File: src/rtl/crossing_pkg.sv
// rtl/crossing_pkg.sv - shared state codes, lamp codes and widths for the crossing sequencer
package crossing_pkg;

  localparam int PCNT_W = 4;

  typedef enum logic [1:0] {
    ST_INIT   = 2'd0,
    ST_GREEN  = 2'd1,
    ST_YELLOW = 2'd2,
    ST_RED    = 2'd3
  } state_t;

  localparam logic [2:0] LED_OFF = 3'b000;
  localparam logic [2:0] LED_G   = 3'b001;
  localparam logic [2:0] LED_Y   = 3'b010;
  localparam logic [2:0] LED_R   = 3'b100;

  function automatic logic [2:0] led_code(input state_t s);
    case (s)
      ST_GREEN:  return LED_G;
      ST_YELLOW: return LED_Y;
      ST_RED:    return LED_R;
      default:   return LED_OFF;
    endcase
  endfunction

endpackage

File: src/rtl/tick_gen.sv
// rtl/tick_gen.sv - phase tick enable, one clk cycle high every TICK_DIV cycles
module tick_gen #(
  parameter int TICK_DIV = 13500000
) (
  input  logic clk,
  input  logic rst,
  output logic tick
);

  localparam int CW = $clog2(TICK_DIV);
  localparam logic [CW-1:0] LAST = CW'(TICK_DIV - 1);

  logic [CW-1:0] cnt;

  always_ff @(posedge clk or posedge rst) begin
    if (rst) begin
      cnt <= '0;
    end else if (cnt == LAST) begin
      cnt <= '0;
    end else begin
      cnt <= cnt + 1'b1;
    end
  end

  assign tick = (cnt == LAST);

endmodule

File: src/rtl/crossing_ctrl.sv
// rtl/crossing_ctrl.sv - pedestrian crossing sequencer: walk button debounce, lamp FSM
module crossing_ctrl
  import crossing_pkg::*;
#(
  parameter int TICK_DIV  = 13500000,
  parameter int DEB_CYC   = 16,
  parameter int GREEN_MIN = 2,
  parameter int GREEN_MAX = 4,
  parameter int YELLOW_T  = 1,
  parameter int RED_T     = 7,
  parameter int WALK_T    = 5
) (
  input  logic       clk,
  input  logic       rst,
  input  logic       pb0,
  output logic [2:0] LED,
  output logic       LED3,
  output logic       req_pend,
  output logic [1:0] phase
);

  localparam int DW = $clog2(DEB_CYC + 1);
  localparam logic [DW-1:0]     DEB_LAST = DW'(DEB_CYC - 1);
  localparam logic [PCNT_W-1:0] GMIN_1   = PCNT_W'(GREEN_MIN - 1);
  localparam logic [PCNT_W-1:0] GMAX_1   = PCNT_W'(GREEN_MAX - 1);
  localparam logic [PCNT_W-1:0] YEL_1    = PCNT_W'(YELLOW_T - 1);
  localparam logic [PCNT_W-1:0] RED_1    = PCNT_W'(RED_T - 1);
  localparam logic [PCNT_W-1:0] WALK_C   = PCNT_W'(WALK_T);

  logic tick;

  tick_gen #(.TICK_DIV(TICK_DIV)) u_tick_gen (
    .clk  (clk),
    .rst  (rst),
    .tick (tick)
  );

  logic          pb_s1, pb_s2, pb_db, pb_db_q;
  logic [DW-1:0] deb_cnt;

  // The debounced level only flips after DEB_CYC consecutive samples that disagree with it.
  always_ff @(posedge clk or posedge rst) begin
    if (rst) begin
      pb_s1   <= 1'b0;
      pb_s2   <= 1'b0;
      pb_db   <= 1'b0;
      pb_db_q <= 1'b0;
      deb_cnt <= '0;
    end else begin
      pb_s1   <= pb0;
      pb_s2   <= pb_s1;
      pb_db_q <= pb_db;
      if (pb_s2 == pb_db) begin
        deb_cnt <= '0;
      end else if (deb_cnt == DEB_LAST) begin
        pb_db   <= pb_s2;
        deb_cnt <= '0;
      end else begin
        deb_cnt <= deb_cnt + 1'b1;
      end
    end
  end

  state_t            state, state_n;
  logic [PCNT_W-1:0] pcnt, pcnt_n;
  logic              serving, serving_n, req_n;
  logic              press, red_entry, req_any;

  assign press = pb_db & ~pb_db_q & ~LED3;

  always_comb begin
    state_n = state;
    pcnt_n  = pcnt;
    if (tick) begin
      pcnt_n = pcnt + 1'b1;
      case (state)
        ST_INIT:   state_n = ST_GREEN;
        ST_GREEN:  if ((req_pend && pcnt >= GMIN_1) || pcnt == GMAX_1) state_n = ST_YELLOW;
        ST_YELLOW: if (pcnt == YEL_1) state_n = ST_RED;
        ST_RED:    if (pcnt == RED_1) state_n = ST_GREEN;
        default:   state_n = ST_INIT;
      endcase
      if (state_n != state) pcnt_n = '0;
    end
  end

  // A request is consumed by the Red it arrives in front of, including one landing on the entry edge.
  always_comb begin
    red_entry = (state_n == ST_RED) && (state != ST_RED);
    req_any   = req_pend | press;
    req_n     = red_entry ? 1'b0 : req_any;
    if (red_entry) begin
      serving_n = req_any;
    end else if (state_n == ST_RED) begin
      serving_n = serving;
    end else begin
      serving_n = 1'b0;
    end
  end

  always_ff @(posedge clk or posedge rst) begin
    if (rst) begin
      state    <= ST_INIT;
      pcnt     <= '0;
      serving  <= 1'b0;
      req_pend <= 1'b0;
      LED      <= LED_OFF;
      LED3     <= 1'b0;
      phase    <= 2'd0;
    end else begin
      state    <= state_n;
      pcnt     <= pcnt_n;
      serving  <= serving_n;
      req_pend <= req_n;
      LED      <= led_code(state_n);
      LED3     <= (state_n == ST_RED) && serving_n && (pcnt_n < WALK_C);
      phase    <= state_n;
    end
  end

endmodule

File: config.mk
export PLATFORM = ihp-sg13g2
export DESIGN_NAME = crossing_ctrl
export DESIGN_NICKNAME = d
export VERILOG_FILES = /design/src/rtl/crossing_pkg.sv /design/src/rtl/tick_gen.sv /design/src/rtl/crossing_ctrl.sv
export SDC_FILE = /design/constraint.sdc
export NUM_CORES = 1
export LEC_CHECK = 0
export ABC_AREA = 1
export BUFFER_PORTS_ARGS = -buffer_cell sg13g2_buf_2
export CELL_PAD_IN_SITES_DETAIL_PLACEMENT = 1
export CELL_PAD_IN_SITES_GLOBAL_PLACEMENT = 1
export CORE_ASPECT_RATIO = 1.5
export CORE_MARGIN = 17
export CORE_UTILIZATION = 45
export DETAILED_ROUTE_END_ITERATION = 7
export PLACE_DENSITY_LB_ADDON = 0.08
export SYNTH_ARGS = -nofsm -noshare
export SYNTH_HDL_FRONTEND = slang
export SYNTH_SLANG_ARGS = --single-unit
File: constraint.sdc
create_clock -name clk -period 2.5 [get_ports clk]
set_input_delay 0.375 -clock clk [delete_from_list [all_inputs] [get_ports clk]]
set_output_delay 0.375 -clock clk [all_outputs]
set_load 0.1 [all_outputs]
File: ihp-sg13g2_excerpts/config.mk
# Excerpt of ihp-sg13g2/config.mk
# A value set with ?= is a default, which the design's own settings replace.
export DONT_USE_CELLS += \
sg13g2_lgcp_1 \
sg13g2_sighold \
sg13g2_slgcp_1 \
sg13g2_dfrbp_2
export IO_PLACER_V ?= Metal2
export IO_PLACER_H ?= Metal3
export CORE_MARGIN ?= 17.5
export PLACE_DENSITY ?= 0.65
export MIN_ROUTING_LAYER    ?= Metal2
export MAX_ROUTING_LAYER    ?= Metal5
File: ihp-sg13g2_excerpts/tech.lef
# Excerpt of ihp-sg13g2/lef/sg13g2_tech.lef
LAYER Metal1
  TYPE ROUTING ;
  DIRECTION HORIZONTAL ;
  PITCH 0.42 ;
  WIDTH 0.16 ;
END Metal1
LAYER Metal2
  TYPE ROUTING ;
  DIRECTION VERTICAL ;
  PITCH 0.48 ;
  WIDTH 0.20 ;
END Metal2
LAYER Metal3
  TYPE ROUTING ;
  DIRECTION HORIZONTAL ;
  PITCH 0.42 ;
  WIDTH 0.20 ;
END Metal3
LAYER Metal4
  TYPE ROUTING ;
  DIRECTION VERTICAL ;
  PITCH 0.48 ;
  WIDTH 0.20 ;
END Metal4
LAYER Metal5
  TYPE ROUTING ;
  DIRECTION HORIZONTAL ;
  PITCH 0.42 ;
  WIDTH 0.20 ;
END Metal5
# Excerpt of ihp-sg13g2/lef/sg13g2_stdcell.lef
SITE CoreSite
  CLASS CORE ;
  SIZE 0.48 BY 3.78 ;
END CoreSite
File: ihp-sg13g2_excerpts/setRC.tcl
# Excerpt of ihp-sg13g2/setRC.tcl
# kohm/um and pF/um, for estimates until the routed wires are extracted.
set_layer_rc -layer Metal2 -resistance 2.53519E-03 -capacitance 1.69121E-04
set_layer_rc -layer Metal3 -resistance 1.54329E-03 -capacitance 1.82832E-04
set_layer_rc -layer Metal4 -resistance 6.31424E-04 -capacitance 1.66454E-04
set_layer_rc -layer Metal5 -resistance 6.84051E-04 -capacitance 8.57431E-05
set_wire_rc -signal -resistance 2.07259E-03 -capacitance 1.73072E-04
set_wire_rc -clock -resistance 2.48603E-03 -capacitance 1.44812E-04
File: ihp-sg13g2_excerpts/cells.lib
/* Excerpt of the cell library that the flow read, with its values unchanged. Cells: for some kinds
   of gate, the type with the most instances after synthesis of run 1. It also covers part of the
   worst setup path after synthesis of run 1. Some of that path's arcs have their delay table, with
   only the index points near the path's slews and loads. Further tables are examples, with their
   first few index points only. Everything else is left out. */
/* ihp-sg13g2/lib/sg13g2_stdcell_typ_1p20V_25C.lib */
library (sg13g2_stdcell_typ_1p20V_25C) {
  delay_model : table_lookup;
  capacitive_load_unit (1,pf);
  leakage_power_unit : "1pW";
  time_unit : "1ns";
  voltage_unit : "1V";
  input_threshold_pct_fall : 50;
  input_threshold_pct_rise : 50;
  nom_temperature : 25;
  nom_voltage : 1.2;
  output_threshold_pct_fall : 50;
  output_threshold_pct_rise : 50;
  slew_lower_threshold_pct_fall : 20;
  slew_lower_threshold_pct_rise : 20;
  slew_upper_threshold_pct_fall : 80;
  slew_upper_threshold_pct_rise : 80;
  operating_conditions (sg13g2_stdcell_typ_1p20V_25C) {
    process : 1;
    temperature : 25;
    voltage : 1.2;
  }
  power_lut_template (POWER_7x7ds1) {
    variable_1 : input_transition_time;
    variable_2 : total_output_net_capacitance;
  }
  lu_table_template (TIMING_DELAY_7x7ds1) {
    variable_1 : input_net_transition;
    variable_2 : total_output_net_capacitance;
  }
  power_lut_template (passive_POWER_7x1ds1) {
    variable_1 : input_transition_time;
  }
  cell (sg13g2_a21oi_1) {
    area : 9.072;
    cell_leakage_power : 114.477;
    pin (Y) {
      direction : "output";
      function : "!((A1*A2)+B1)";
      max_capacitance : 0.3;
    }
    pin (A1) {
      direction : "input";
      capacitance : 0.00301392;
      rise_capacitance : 0.00298592;
      fall_capacitance : 0.00304192;
    }
    pin (A2) {
      direction : "input";
      capacitance : 0.00304949;
      rise_capacitance : 0.00309582;
      fall_capacitance : 0.00300316;
    }
    pin (B1) {
      direction : "input";
      capacitance : 0.00287829;
      rise_capacitance : 0.0029488;
      fall_capacitance : 0.00280779;
    }
  }
  cell (sg13g2_dfrbpq_1) {
    area : 48.9888;
    cell_leakage_power : 510.516;
    pin (Q) {
      direction : "output";
      function : "IQ";
      max_capacitance : 0.3;
      timing () {
        related_pin : "CLK";
        timing_sense : non_unate;
        timing_type : rising_edge;
        cell_rise (TIMING_DELAY_7x7ds1) {
          index_1 ("0.0186, 0.0966");
          index_2 ("0.001, 0.0234, 0.039");
          values ( \
            "0.156312, 0.221556, 0.264872", \
            "0.193883, 0.259702, 0.303134" \
          );
        }
      }
    }
    pin (CLK) {
      direction : "input";
      capacitance : 0.00276968;
      rise_capacitance : 0.00296935;
      fall_capacitance : 0.00253673;
      internal_power () {
        rise_power (passive_POWER_7x1ds1) {
          index_1 ("0.0186, 0.0966");
          values ( \
            "0.0110468, 0.0106605" \
          );
        }
      }
    }
    pin (D) {
      direction : "input";
      capacitance : 0.00141962;
      rise_capacitance : 0.00140953;
      fall_capacitance : 0.00142972;
    }
    pin (RESET_B) {
      direction : "input";
      capacitance : 0.00508666;
      rise_capacitance : 0.00509659;
      fall_capacitance : 0.00507838;
    }
    ff (IQ,IQN) {
      clear : "RESET_B'";
      clocked_on : "CLK";
      next_state : "D";
    }
  }
  cell (sg13g2_inv_1) {
    area : 5.4432;
    cell_leakage_power : 63.0032;
    pin (Y) {
      direction : "output";
      function : "!(A)";
      max_capacitance : 0.3;
      internal_power () {
        related_pin : "A";
        rise_power (POWER_7x7ds1) {
          index_1 ("0.0186, 0.0966");
          index_2 ("0.001, 0.0234, 0.039");
          values ( \
            "0.00151837, 0.00195253, 0.00194656", \
            "0.00151792, 0.00171085, 0.00178751" \
          );
        }
      }
    }
    pin (A) {
      direction : "input";
      capacitance : 0.00286745;
      rise_capacitance : 0.0029192;
      fall_capacitance : 0.00281571;
    }
  }
  cell (sg13g2_nand2_1) {
    area : 7.2576;
    cell_leakage_power : 81.2456;
    pin (Y) {
      direction : "output";
      function : "!(A*B)";
      max_capacitance : 0.3;
    }
    pin (A) {
      direction : "input";
      capacitance : 0.00288593;
      rise_capacitance : 0.00292764;
      fall_capacitance : 0.00284422;
    }
    pin (B) {
      direction : "input";
      capacitance : 0.00297812;
      rise_capacitance : 0.00309603;
      fall_capacitance : 0.0028602;
    }
  }
  cell (sg13g2_nand2_2) {
    area : 10.8864;
    pin (Y) {
      direction : "output";
      function : "!(A*B)";
      max_capacitance : 0.6;
      timing () {
        related_pin : "A";
        timing_sense : negative_unate;
        timing_type : combinational;
        cell_fall (TIMING_DELAY_7x7ds1) {
          index_1 ("0.0186, 0.0966, 0.174");
          index_2 ("0.001, 0.0468");
          values ( \
            "0.027759, 0.128487", \
            "0.0486642, 0.169885", \
            "0.0604594, 0.205843" \
          );
        }
      }
    }
    pin (A) {
      direction : "input";
      capacitance : 0.00559162;
      rise_capacitance : 0.00568422;
      fall_capacitance : 0.00549903;
    }
    pin (B) {
      direction : "input";
      capacitance : 0.00571313;
      rise_capacitance : 0.00595231;
      fall_capacitance : 0.00547395;
    }
  }
  cell (sg13g2_nand2b_2) {
    area : 14.5152;
    pin (Y) {
      direction : "output";
      function : "!(!A_N*B)";
      max_capacitance : 0.6;
      timing () {
        related_pin : "B";
        timing_sense : negative_unate;
        timing_type : combinational;
        cell_rise (TIMING_DELAY_7x7ds1) {
          index_1 ("0.0186, 0.0966");
          index_2 ("0.001, 0.0468");
          values ( \
            "0.0202435, 0.0865096", \
            "0.0386663, 0.129232" \
          );
        }
      }
    }
    pin (A_N) {
      direction : "input";
      capacitance : 0.00219968;
      rise_capacitance : 0.00223209;
      fall_capacitance : 0.00216728;
    }
    pin (B) {
      direction : "input";
      capacitance : 0.00561566;
      rise_capacitance : 0.00570838;
      fall_capacitance : 0.00552294;
    }
  }
  cell (sg13g2_nand3_1) {
    area : 9.072;
    pin (Y) {
      direction : "output";
      function : "!(A*B*C)";
      max_capacitance : 0.3;
      timing () {
        related_pin : "A";
        timing_sense : negative_unate;
        timing_type : combinational;
        cell_fall (TIMING_DELAY_7x7ds1) {
          index_1 ("0.0186, 0.0966, 0.174, 0.3294");
          index_2 ("0.001, 0.0234");
          values ( \
            "0.0439296, 0.180243", \
            "0.0694206, 0.217081", \
            "0.0856332, 0.252329", \
            "0.108146, 0.311207" \
          );
        }
      }
    }
    pin (A) {
      direction : "input";
      capacitance : 0.00287977;
      rise_capacitance : 0.00291574;
      fall_capacitance : 0.0028438;
    }
    pin (B) {
      direction : "input";
      capacitance : 0.00300949;
      rise_capacitance : 0.00311491;
      fall_capacitance : 0.00290407;
    }
    pin (C) {
      direction : "input";
      capacitance : 0.00297917;
      rise_capacitance : 0.00310025;
      fall_capacitance : 0.00285809;
    }
  }
  cell (sg13g2_nand4_1) {
    area : 10.8864;
    pin (Y) {
      direction : "output";
      function : "!(A*B*C*D)";
      max_capacitance : 0.3;
      timing () {
        related_pin : "A";
        timing_sense : negative_unate;
        timing_type : combinational;
        cell_fall (TIMING_DELAY_7x7ds1) {
          index_1 ("0.0966, 0.174");
          index_2 ("0.001, 0.0234, 0.039");
          values ( \
            "0.0832838, 0.269501, 0.392465", \
            "0.101703, 0.302745, 0.426483" \
          );
        }
      }
    }
    pin (A) {
      direction : "input";
      capacitance : 0.00287103;
      rise_capacitance : 0.00290247;
      fall_capacitance : 0.00283958;
    }
    pin (B) {
      direction : "input";
      capacitance : 0.00301034;
      rise_capacitance : 0.00310698;
      fall_capacitance : 0.00291369;
    }
    pin (C) {
      direction : "input";
      capacitance : 0.00302907;
      rise_capacitance : 0.00313842;
      fall_capacitance : 0.00291972;
    }
    pin (D) {
      direction : "input";
      capacitance : 0.00299934;
      rise_capacitance : 0.00312127;
      fall_capacitance : 0.00287742;
    }
  }
  cell (sg13g2_nor2_1) {
    area : 7.2576;
    cell_leakage_power : 82.9235;
    pin (Y) {
      direction : "output";
      function : "!(A+B)";
      max_capacitance : 0.3;
    }
    pin (A) {
      direction : "input";
      capacitance : 0.00304068;
      rise_capacitance : 0.00301218;
      fall_capacitance : 0.00306918;
    }
    pin (B) {
      direction : "input";
      capacitance : 0.00291906;
      rise_capacitance : 0.00299277;
      fall_capacitance : 0.00284534;
    }
  }
  cell (sg13g2_nor2b_2) {
    area : 12.7008;
    pin (Y) {
      direction : "output";
      function : "!(A+!B_N)";
      max_capacitance : 0.6;
      timing () {
        related_pin : "B_N";
        timing_sense : positive_unate;
        timing_type : combinational;
        cell_rise (TIMING_DELAY_7x7ds1) {
          index_1 ("0.0186, 0.0966, 0.174");
          index_2 ("0.001, 0.0468, 0.078");
          values ( \
            "0.0785573, 0.213982, 0.30378", \
            "0.116584, 0.252127, 0.34221", \
            "0.14183, 0.278166, 0.368214" \
          );
        }
      }
    }
    pin (A) {
      direction : "input";
      capacitance : 0.00567165;
      rise_capacitance : 0.00582798;
      fall_capacitance : 0.00551533;
    }
    pin (B_N) {
      direction : "input";
      capacitance : 0.00268047;
      rise_capacitance : 0.00272502;
      fall_capacitance : 0.00263592;
    }
  }
  cell (sg13g2_nor3_2) {
    area : 16.3296;
    pin (Y) {
      direction : "output";
      function : "!(A+B+C)";
      max_capacitance : 0.6;
      timing () {
        related_pin : "C";
        timing_sense : negative_unate;
        timing_type : combinational;
        cell_rise (TIMING_DELAY_7x7ds1) {
          index_1 ("0.0186, 0.0966, 0.174, 0.3294, 0.6408");
          index_2 ("0.001, 0.0468");
          values ( \
            "0.0462979, 0.253526", \
            "0.0695274, 0.282839", \
            "0.0837911, 0.313448", \
            "0.103388, 0.372808", \
            "0.131708, 0.469908" \
          );
        }
      }
    }
    pin (A) {
      direction : "input";
      capacitance : 0.00575969;
      rise_capacitance : 0.00569391;
      fall_capacitance : 0.00582547;
    }
    pin (B) {
      direction : "input";
      capacitance : 0.0057518;
      rise_capacitance : 0.00575015;
      fall_capacitance : 0.00575344;
    }
    pin (C) {
      direction : "input";
      capacitance : 0.00557185;
      rise_capacitance : 0.00574315;
      fall_capacitance : 0.00540054;
    }
  }
}
Word level (Yosys, flattened, before mapping). Cells that the tools add are included.

Multiply operators: 0. Reductions and logical operators: 8. Eq/ne operators: 13. Magnitude comparators: 2. Div/mod/pow operators: 0. Shifts and indexed selects: 0. Mux-type cells: 15. $add $sub $neg: 3. Bitwise operators: 6.

Operator list (count): adder 24 x 1 -> 24 bit, second input constant (1); equality test 24 bit, second input constant (1); 2-to-1 mux 24 bit (1); 2-to-1 mux 2 bit (5); 2-to-1 mux 5 bit (2); case mux 3 bit (3 select lines) (1); equality test 2 bit, second input constant (4); 2-to-1 mux 4 bit (2); case mux 2 bit (4 select lines) (1); adder 5 x 1 -> 5 bit, second input constant (1); equality test 5 x 4 -> 1 bit, second input constant (1); adder 4 x 1 -> 4 bit, second input constant (1); equality test 2 x 1 -> 1 bit, second input constant (2); equality test 4 x 2 -> 1 bit, second input constant (1); equality test 4 x 3 -> 1 bit, second input constant (1); >= comparator 4 x 1 -> 1 bit, second input constant (1); logical AND 1 bit (4); logical NOT 4 bit (1); less-than comparator 4 x 3 -> 1 bit, second input constant (1); 2-to-1 mux 1 bit (3); NOT 1 bit (3); AND 1 bit (2); logical NOT 2 bit (1); inequality test 2 bit (1); 5 further kinds (5).

Word-level logic and storage cells: 59. Bits in latches: 0. Register bits after elaboration: 45. Bits in read-only memories: 0. Memories kept: 0. Bits in writable memories: 0.

Longest topological paths before layout. Gate-level depths: netlist of run 1.

Word-level depth: 12. Depth in mapped cells: 11. Mapped depth without buffers: 11.

Hierarchy. From an unflattened synthesis of run 1, not the netlist that was laid out.

Cell total of the unflattened synthesis: 233. Area total of the unflattened synthesis: 3821.1 µm².

By module, submodules not included: tick_gen (cells each 137, times used 1, sequential area each 1175.7 µm², area each 2155.5 µm²); crossing_ctrl (cells each 96, times used 1, sequential area each 1028.8 µm², area each 1665.6 µm²).

Worst setup path after synthesis of run 1. No wires, ideal clock.

Kind: reg-to-reg. Start point: register u_tick_gen.cnt[0]. End point: register u_tick_gen.cnt[23]. Library setup time: 0.120 ns. Arrival time: 1.433 ns. Buffers on the path: 0. Stages on the path, launching flop included: 12. Period minus slack after synthesis: 1.552 ns. Slack: 0.948 ns. Cell sequence: dfrbpq_1 -> nand2_2 -> nor3_2 -> nand4_1 -> nor3_2 -> nand3_1 -> nor3_2 -> nand3_1 -> nor3_2 -> nand2_2 -> nand2b_2 -> nor2b_2.

Word-level cells in the longest chain between the ends: 2.

RTL lines: from (decl) (line tick_gen.sv:13) `logic [CW-1:0] cnt;`; from (signal assigned) (line tick_gen.sv:21) `cnt <= cnt + 1'b1;`; adder 24 x 1 -> 24 bit or equality test 24 bit (tied branches) (line tick_gen.sv:21, tick_gen.sv:18); 2-to-1 mux 24 bit (*) (line tick_gen.sv:18) `end else if (cnt == LAST) begin`.

Mark *: on every way between the ends. The rest lies on a longest branch, timed or not. A chain may end at the register's enable or synchronous reset.

Worst setup path after layout of run 1. Same ends and word-level chain as after synthesis.

Use of the excerpt's cells after synthesis of run 1.
Instances and area: dfrbpq_1 (count 45, area of all instances 2204.5 µm²); inv_1 (count 37, area of all instances 201.4 µm²); nor2_1 (count 24, area of all instances 174.2 µm²); nand2_1 (count 23, area of all instances 166.9 µm²); nand3_1 (count 9, area of all instances 81.6 µm²); a21oi_1 (count 8, area of all instances 72.6 µm²); nor3_2 (count 4, area of all instances 65.3 µm²); nand2_2 (count 2, area of all instances 21.8 µm²); nand4_1 (count 2, area of all instances 21.8 µm²); nand2b_2 (count 1, area of all instances 14.5 µm²); nor2b_2 (count 1, area of all instances 12.7 µm²); other types (15) (count 55, area of all instances 575.1 µm²); total (count 211, area of all instances 3612.4 µm²).

Cell delays on the worst setup path before layout of run 1. No wires, ideal clock.

Kind: reg-to-reg. Clock arrival at the launching flip-flop: 0.0000 ns.

Arcs: dfrbpq_1 (arc CLK->Q, transitions rise->rise, input transition 0.0000 ns, load capacitance 0.0144 pF, cell delay 0.1864 ns, arrival at the output 0.1864 ns); nand2_2 (arc A->Y, transitions rise->fall, input transition 0.0686 ns, load capacitance 0.0136 pF, cell delay 0.0726 ns, arrival at the output 0.2589 ns); nor3_2 (arc C->Y, transitions fall->rise, input transition 0.0600 ns, load capacitance 0.0109 pF, cell delay 0.1043 ns, arrival at the output 0.3632 ns); nand4_1 (arc A->Y, transitions rise->fall, input transition 0.1092 ns, load capacitance 0.0133 pF, cell delay 0.1897 ns, arrival at the output 0.5529 ns); nor3_2 (arc C->Y, transitions fall->rise, input transition 0.1861 ns, load capacitance 0.0118 pF, cell delay 0.1404 ns, arrival at the output 0.6933 ns); nand3_1 (arc A->Y, transitions rise->fall, input transition 0.1317 ns, load capacitance 0.0111 pF, cell delay 0.1470 ns, arrival at the output 0.8403 ns); nor3_2 (arc C->Y, transitions fall->rise, input transition 0.1283 ns, load capacitance 0.0118 pF, cell delay 0.1275 ns, arrival at the output 0.9678 ns); nand3_1 (arc A->Y, transitions rise->fall, input transition 0.1238 ns, load capacitance 0.0082 pF, cell delay 0.1250 ns, arrival at the output 1.0928 ns); nor3_2 (arc C->Y, transitions fall->rise, input transition 0.1063 ns, load capacitance 0.0168 pF, cell delay 0.1456 ns, arrival at the output 1.2385 ns); nand2_2 (arc A->Y, transitions rise->fall, input transition 0.1494 ns, load capacitance 0.0084 pF, cell delay 0.0789 ns, arrival at the output 1.3173 ns); nand2b_2 (arc B->Y, transitions fall->rise, input transition 0.0589 ns, load capacitance 0.0027 pF, cell delay 0.0327 ns, arrival at the output 1.3501 ns); nor2b_2 (arc B_N->Y, transitions rise->rise, input transition 0.0248 ns, load capacitance 0.0014 pF, cell delay 0.0828 ns, arrival at the output 1.4329 ns).

Arrival time: 1.4329 ns. Required time: 2.3805 ns. Slack: 0.9476 ns.

==> reports/metrics.cfg, run 1 <==
[outcome]
run_status=finished, final reports clean

[timing]
fin_skew_ps=3.00
maxSlewHeadroom_pct=89.5
fmax_mhz=516
tns_ps=0
setup_viol=0
maxSlewViolCount=0
finalHoldViolCount=0
drv_fanout=0
post-route-period-util_pct=77.5
rsz0062_at_grt=false
tightest_slew_ps=263
fin_crit_ps=1940

[routing]
drtIter0Drc=59
drcViolationCount=0
postRouteAntennaNets=0
wl_mm=5.72
vias=1466
drt_pre_antenna_iters=4
wire_per_inst_um=23.9
avgViaCountPerCell=6.13

[hold_path]
hold_path_class=register to register

[yosys]
ys.flop_type=dfrbpq_1
avgSynthCellArea_um2=17.1
ys_seq_area_share_pct=61.0
synth_area_leaders=dfrbpq_1 (61%), inv_1 (5.6%), nor2_1 (4.8%), nand2_1 (4.6%), nor3_1 (4.3%)
synth-seq-cells=45
syn_area_mm2=0.00361
yosys.area.top_type_share_pct=61.0
yosysTopAreaCell=dfrbpq_1
synth_nets=214
synth_cell_type_count=26
synthCells=211
ys_warn_count=1

[grt]
grt_util_metal4_pct=0.187
top_usage_layer=Metal2
gr-usage-metal3_pct=7.41
grt_overflow=0
grt_pass1_vias=1529
antenna_found_initial=0
grt_first_pass_wirelength_mm=9.60
grt_util_all_layers_pct=5.93
grt_max_degree=9
gr-usage-metal2_pct=17.3

[power_and_ir_drop]
p_per_area_mw_per_mm2=329
p_int_w=0.00111
switching_share_pct=13.5
power_frac_comb_pct=1.4
seq_power_share_pct=75.7
peakVddDrop_mv=6.99
p_leak_nw=228
switching_power_w=0.000173
pwr-share-clk_pct=22.9
finalPower_w=0.00128

[floorplanning]
io_pins=10
die_area_mm2=0.0154
rows=28
fp.dieW_um=107
start_util_pct=47.1
fp.dieH_um=144
num_tap_cells=0
coreArea_mm2=0.00767

[critical_path]
crit_path_end_kind=register
crit_buf_inv=0
crit_family=simple AND/OR/NAND/NOR gates
crit_fanout=4
arrival_ps=2050
cp_data_required_time_ps=2620
cp_slowest_cell=nand4_1
cp_cell_sequence=nand2_2 -> nor3_2 -> nand4_1 -> nor3_2 -> nand3_1 -> nor3_2 -> nand3_1 -> nor3_2 -> nand2_2 -> nand2b_2 -> nor2b_2
crit_type=register to register
max_stage_delay_ps=260
crit_path_frequent_cell=nor3_2
start_kind=register

[layout]
areaGrowthSynthToFinish_pct=7.78
drive_gt1_share_pct=11.3
finalNetCount=241
final_cells=239
antenna_cells=0

[clocking]
path_clk_slew_ps=50
cts_setup_buffers=0
root_buffer=buf_4
hold_buffers=0
cts_buffers=9
clock_sinks=45
clockBufferDepth=2
cts_tree=built
cts_htree_levels=3
worstSkewPairLatency_ps=230
post_cts_resized=0

[placed_design]
placedCellCount=227
gp_congestion=0.465
dpl.hpwl_mm=4.45
port_buffers=9

[job]
drv_cap=0

final cells by class:
| cell class | instances | area [um^2] |
|---|---|---|
| clock buffers | 9 | 131 |
| clock inverters | 3 | 16.3 |
| fillers | 516 | 3780 |
| inverters | 37 | 201 |
| multi-input cells | 128 | 1200 |
| flip-flops and latches | 45 | 2200 |
| repair buffers | 17 | 142 |
cells in the mapped netlist, types with 3 or more instances:
cell	instances
nor3_1	17
a21oi_1	8
nand2_1	23
xnor2_1	6
nor2_1	24
nand3_1	9
nor3_2	4
nor2b_1	6
xor2_1	3
dfrbpq_1	45
o21ai_1	8
inv_1	37
nor4_1	4
cell usage in the layout, fill, tap and decap left out, types with 8 or more instances in the layout:
master	count
o21ai_1	8
nor3_1	17
buf_4	9
inv_1	40
nor2_1	24
a21oi_1	8
dfrbpq_1	45
buf_2	10
nand3_1	9
nand2_1	23
worst register-to-register path: cells and delay by family, from the launching register on:
kind | cells | stage delay [ps]
flops | 1 | 210
simple gates | 11 | 1590
state kept, by name, indices dropped and copies added (netlist names):
register and flops:
pb_db_q 1, state 2, pb_s1 1, pb_s2 1, serving 1, req_pend 1, u_tick_gen.cnt 24, LED3 1
pcnt 4, deb_cnt 5, pb_db 1, LED 3
worst paths after layout:
path | from | to | slack [ps] | depth (start not counted)
worst max-delay path | u_tick_gen.cnt[0]$_DFF_PP0_ | u_tick_gen.cnt[23]$_DFF_PP0_ | 560 | 11
worst min-delay path | pb_s1$_DFF_PP0_ | pb_s2$_DFF_PP0_ | 200 | 0
worst max register to register | u_tick_gen.cnt[0]$_DFF_PP0_ | u_tick_gen.cnt[23]$_DFF_PP0_ | 560 | 11
worst min register to register | pb_s1$_DFF_PP0_ | pb_s2$_DFF_PP0_ | 200 | 0
max in group asynchronous | rst | LED[0]$_DFF_PP0_ | 1560 | 4
min in group asynchronous | rst | u_tick_gen.cnt[0]$_DFF_PP0_ | 470 | 2
kinds of logic (layout without fill, tap and decap cells):
| logic type | count (synthesis) | in the layout | synth area share [%] |
|---|---|---|---|
| and+or+nand+nor | 100 | 100 | 24.4 |
| DFF | 45 | 45 | 61.0 |
| buffers and inverters | 38 | 66 | 5.78 |
| muxes | 1 | 1 | 0.502 |
| xor gates and xnor gates | 9 | 9 | 3.62 |
| AOI/OAI and AO/OA | 18 | 18 | 4.67 |
stage by stage:
stage / cell area, um^2 / utilization [%] / hold WS [ps] / setup WS, ps
3_3_place_gp: 3750 / 48.8 / 188 / 690
4_1_cts: 3890 / 50.8 / 204 / 545
2_1_floorplan: 3610 / - / 184 / 948
3_5_place_dp: 3750 / 48.8 / 191 / 575
5_1_grt: 3890 / 50.8 / 190 / 249
6_report: 3890 / 50.8 / 200 / 563
power groups by stage:
stage	combinational (W)	sequential, W	clock (W)
final	0.0000183	0.000971	0.000294
after detailed placement	0.0000189	0.000983	0
after global placement	0.0000179	0.000983	0
after global routing	0.0000211	0.000970	0.000328
after floorplan	0.0000103	0.000985	0
after CTS	0.0000189	0.000970	0.000304
layer usage:
metal	wire length [um]	share of wire, %
Metal4	149	2.6
Metal2	3590	63
Metal5	0	0
Metal3	1980	35
Note: power is estimated with default switching activity, not from simulation.
==> run 2: changes to the inputs <==
==> constraint.sdc (replaced) <==
create_clock -name clk -period 2 [get_ports clk]
set_input_delay 0.3 -clock clk [delete_from_list [all_inputs] [get_ports clk]]
set_output_delay 0.3 -clock clk [all_outputs]
set_load 0.1 [all_outputs]
==> run 2 against run 1 <==
Effect of this change: combinational power rose by 24%; register-to-register slack lost 410 ps; power up 25%; core utilization increased by 0.35 points; clock power increased by 25%.
==> reports/metrics.cfg, run 2 (synthesis results as in run 1) <==
[outcome]
run_status=finished, final reports clean

[clocking]
cts_htree_levels=3
cts_setup_buffers=0
root_buffer=buf_4
cts_buffers=9
worstSkewPairLatency_ps=230
cts_tree=built
hold_buffers=0
post_cts_resized=0
clockBufferDepth=2
path_clk_slew_ps=50
clock_sinks=45

[timing]
tightest_slew_ps=241
fmax_mhz=541
post-route-period-util_pct=92.4
maxSlewViolCount=0
finalHoldViolCount=0
drv_fanout=0
fin_crit_ps=1850
tns_ps=0
setup_viol=0
fin_skew_ps=7.56
hold_slack_ps=155
rsz0062_at_grt=true
setup_ws_ps=151
maxSlewHeadroom_pct=90.4

[grt]
grt_first_pass_wirelength_mm=9.51
grt_util_all_layers_pct=5.88
antenna_found_initial=0
grt_max_degree=9
grt_pass1_vias=1511
grt_overflow=0

[routing]
avgViaCountPerCell=5.88
postRouteAntennaNets=0
wire_per_inst_um=23.4
drt_pre_antenna_iters=4
metal4RoutedLength_um=112
wl_metal3_mm=1.98
metal2_length_mm=3.59
wl_mm=5.69
drtIter0Drc=82
vias=1430
drcViolationCount=0

[job]
drv_cap=0

[placed_design]
dpl.hpwl_mm=4.36
port_buffers=9
dp_slack_ps=64.7
gp_congestion=0.464
dpl-instance-area_mm2=0.00374

[layout]
regMostFlops=u_tick_gen.cnt
layout_common_cells=dfrbpq_1 (45), inv_1 (40), nor2_1 (24)
reg_top3=u_tick_gen.cnt (24), deb_cnt (5), pcnt (4)
drive_gt1_share_pct=10.7
stdcell_area_mm2=0.00392
antenna_cells=0
areaGrowthSynthToFinish_pct=8.54
final_common_cell=dfrbpq_1
finalNetCount=245
largest_reg_flops=24

[floorplanning]
num_tap_cells=0
die_area_mm2=0.0154
fp.dieW_um=107
start_util_pct=47.1
fp.dieH_um=144
rows=28
io_pins=10
coreArea_mm2=0.00767

[critical_path]
arrival_ps=1970
crit_fanout=4
cp_data_required_time_ps=2120
start_kind=register
crit_path_end_kind=register
crit_type=register to register

[power_and_ir_drop]
p_leak_nw=224
peakVddDrop_mv=2.37
p_per_area_mw_per_mm2=409

[hold_path]
hold_path_class=primary input to register

==> run 2: cell type report <==
type / instances / area, um^2
multi-input combinational: 128 / 1200
timing repair buffer: 21 / 169
sequential: 45 / 2200
inverter: 37 / 201
fill: 524 / 3750
clock inverter: 3 / 16.3
clock buffer: 9 / 131
==> run 2: report_power, final <==
part	internal (W)	switching, W
logic	0.00000540	0.0000172
registers	0.00121	0.00000216
clock network	0.000170	0.000198
==> run 2: final timing paths <==
kind	startpoint	endpoint	slack, ps	cells after the start
min	pb0	pb_s1$_DFF_PP0_	150	1
max in group asynchronous	rst	pcnt[2]$_DFF_PP0_	1110	4
max	u_tick_gen.cnt[0]$_DFF_PP0_	u_tick_gen.cnt[23]$_DFF_PP0_	150	11
min in group asynchronous	rst	u_tick_gen.cnt[0]$_DFF_PP0_	360	2
min reg2reg	pb_s1$_DFF_PP0_	pb_s2$_DFF_PP0_	200	0
max reg2reg	u_tick_gen.cnt[0]$_DFF_PP0_	u_tick_gen.cnt[23]$_DFF_PP0_	150	11
==> run 2: layer usage <==
layer | GRT usage [%] | up-vias | part of all wire, %
Metal5 | 0 | - | 0
Metal4 | 0.156 | 0 | 2.0
Metal3 | 6.73 | 17 | 35
Metal2 | 18.0 | 645 | 63
Metal1 | - | 768 | -
==> run 2: worst max-delay path, cell delays in order (launching register included) <==
cell and delay (ps):
dfrbpq_1 220, nand2_2 90, nor3_2 130, nand4_1 190, nor3_2 150, nand3_1 180
nor3_2 190, nand3_1 170, nor3_2 190, nand2_2 90, nand2b_2 40, nor2b_2 100
==> run 2: stage by stage <==
step                      std cells  utilization (%)  power [W]
after CTS                       239             50.7    0.00162
after floorplan                 211                -    0.00124
after detailed placement        227             48.8    0.00125
after global placement          227             48.8    0.00125
after global routing            243             51.1    0.00165
final                           243             51.1    0.00160
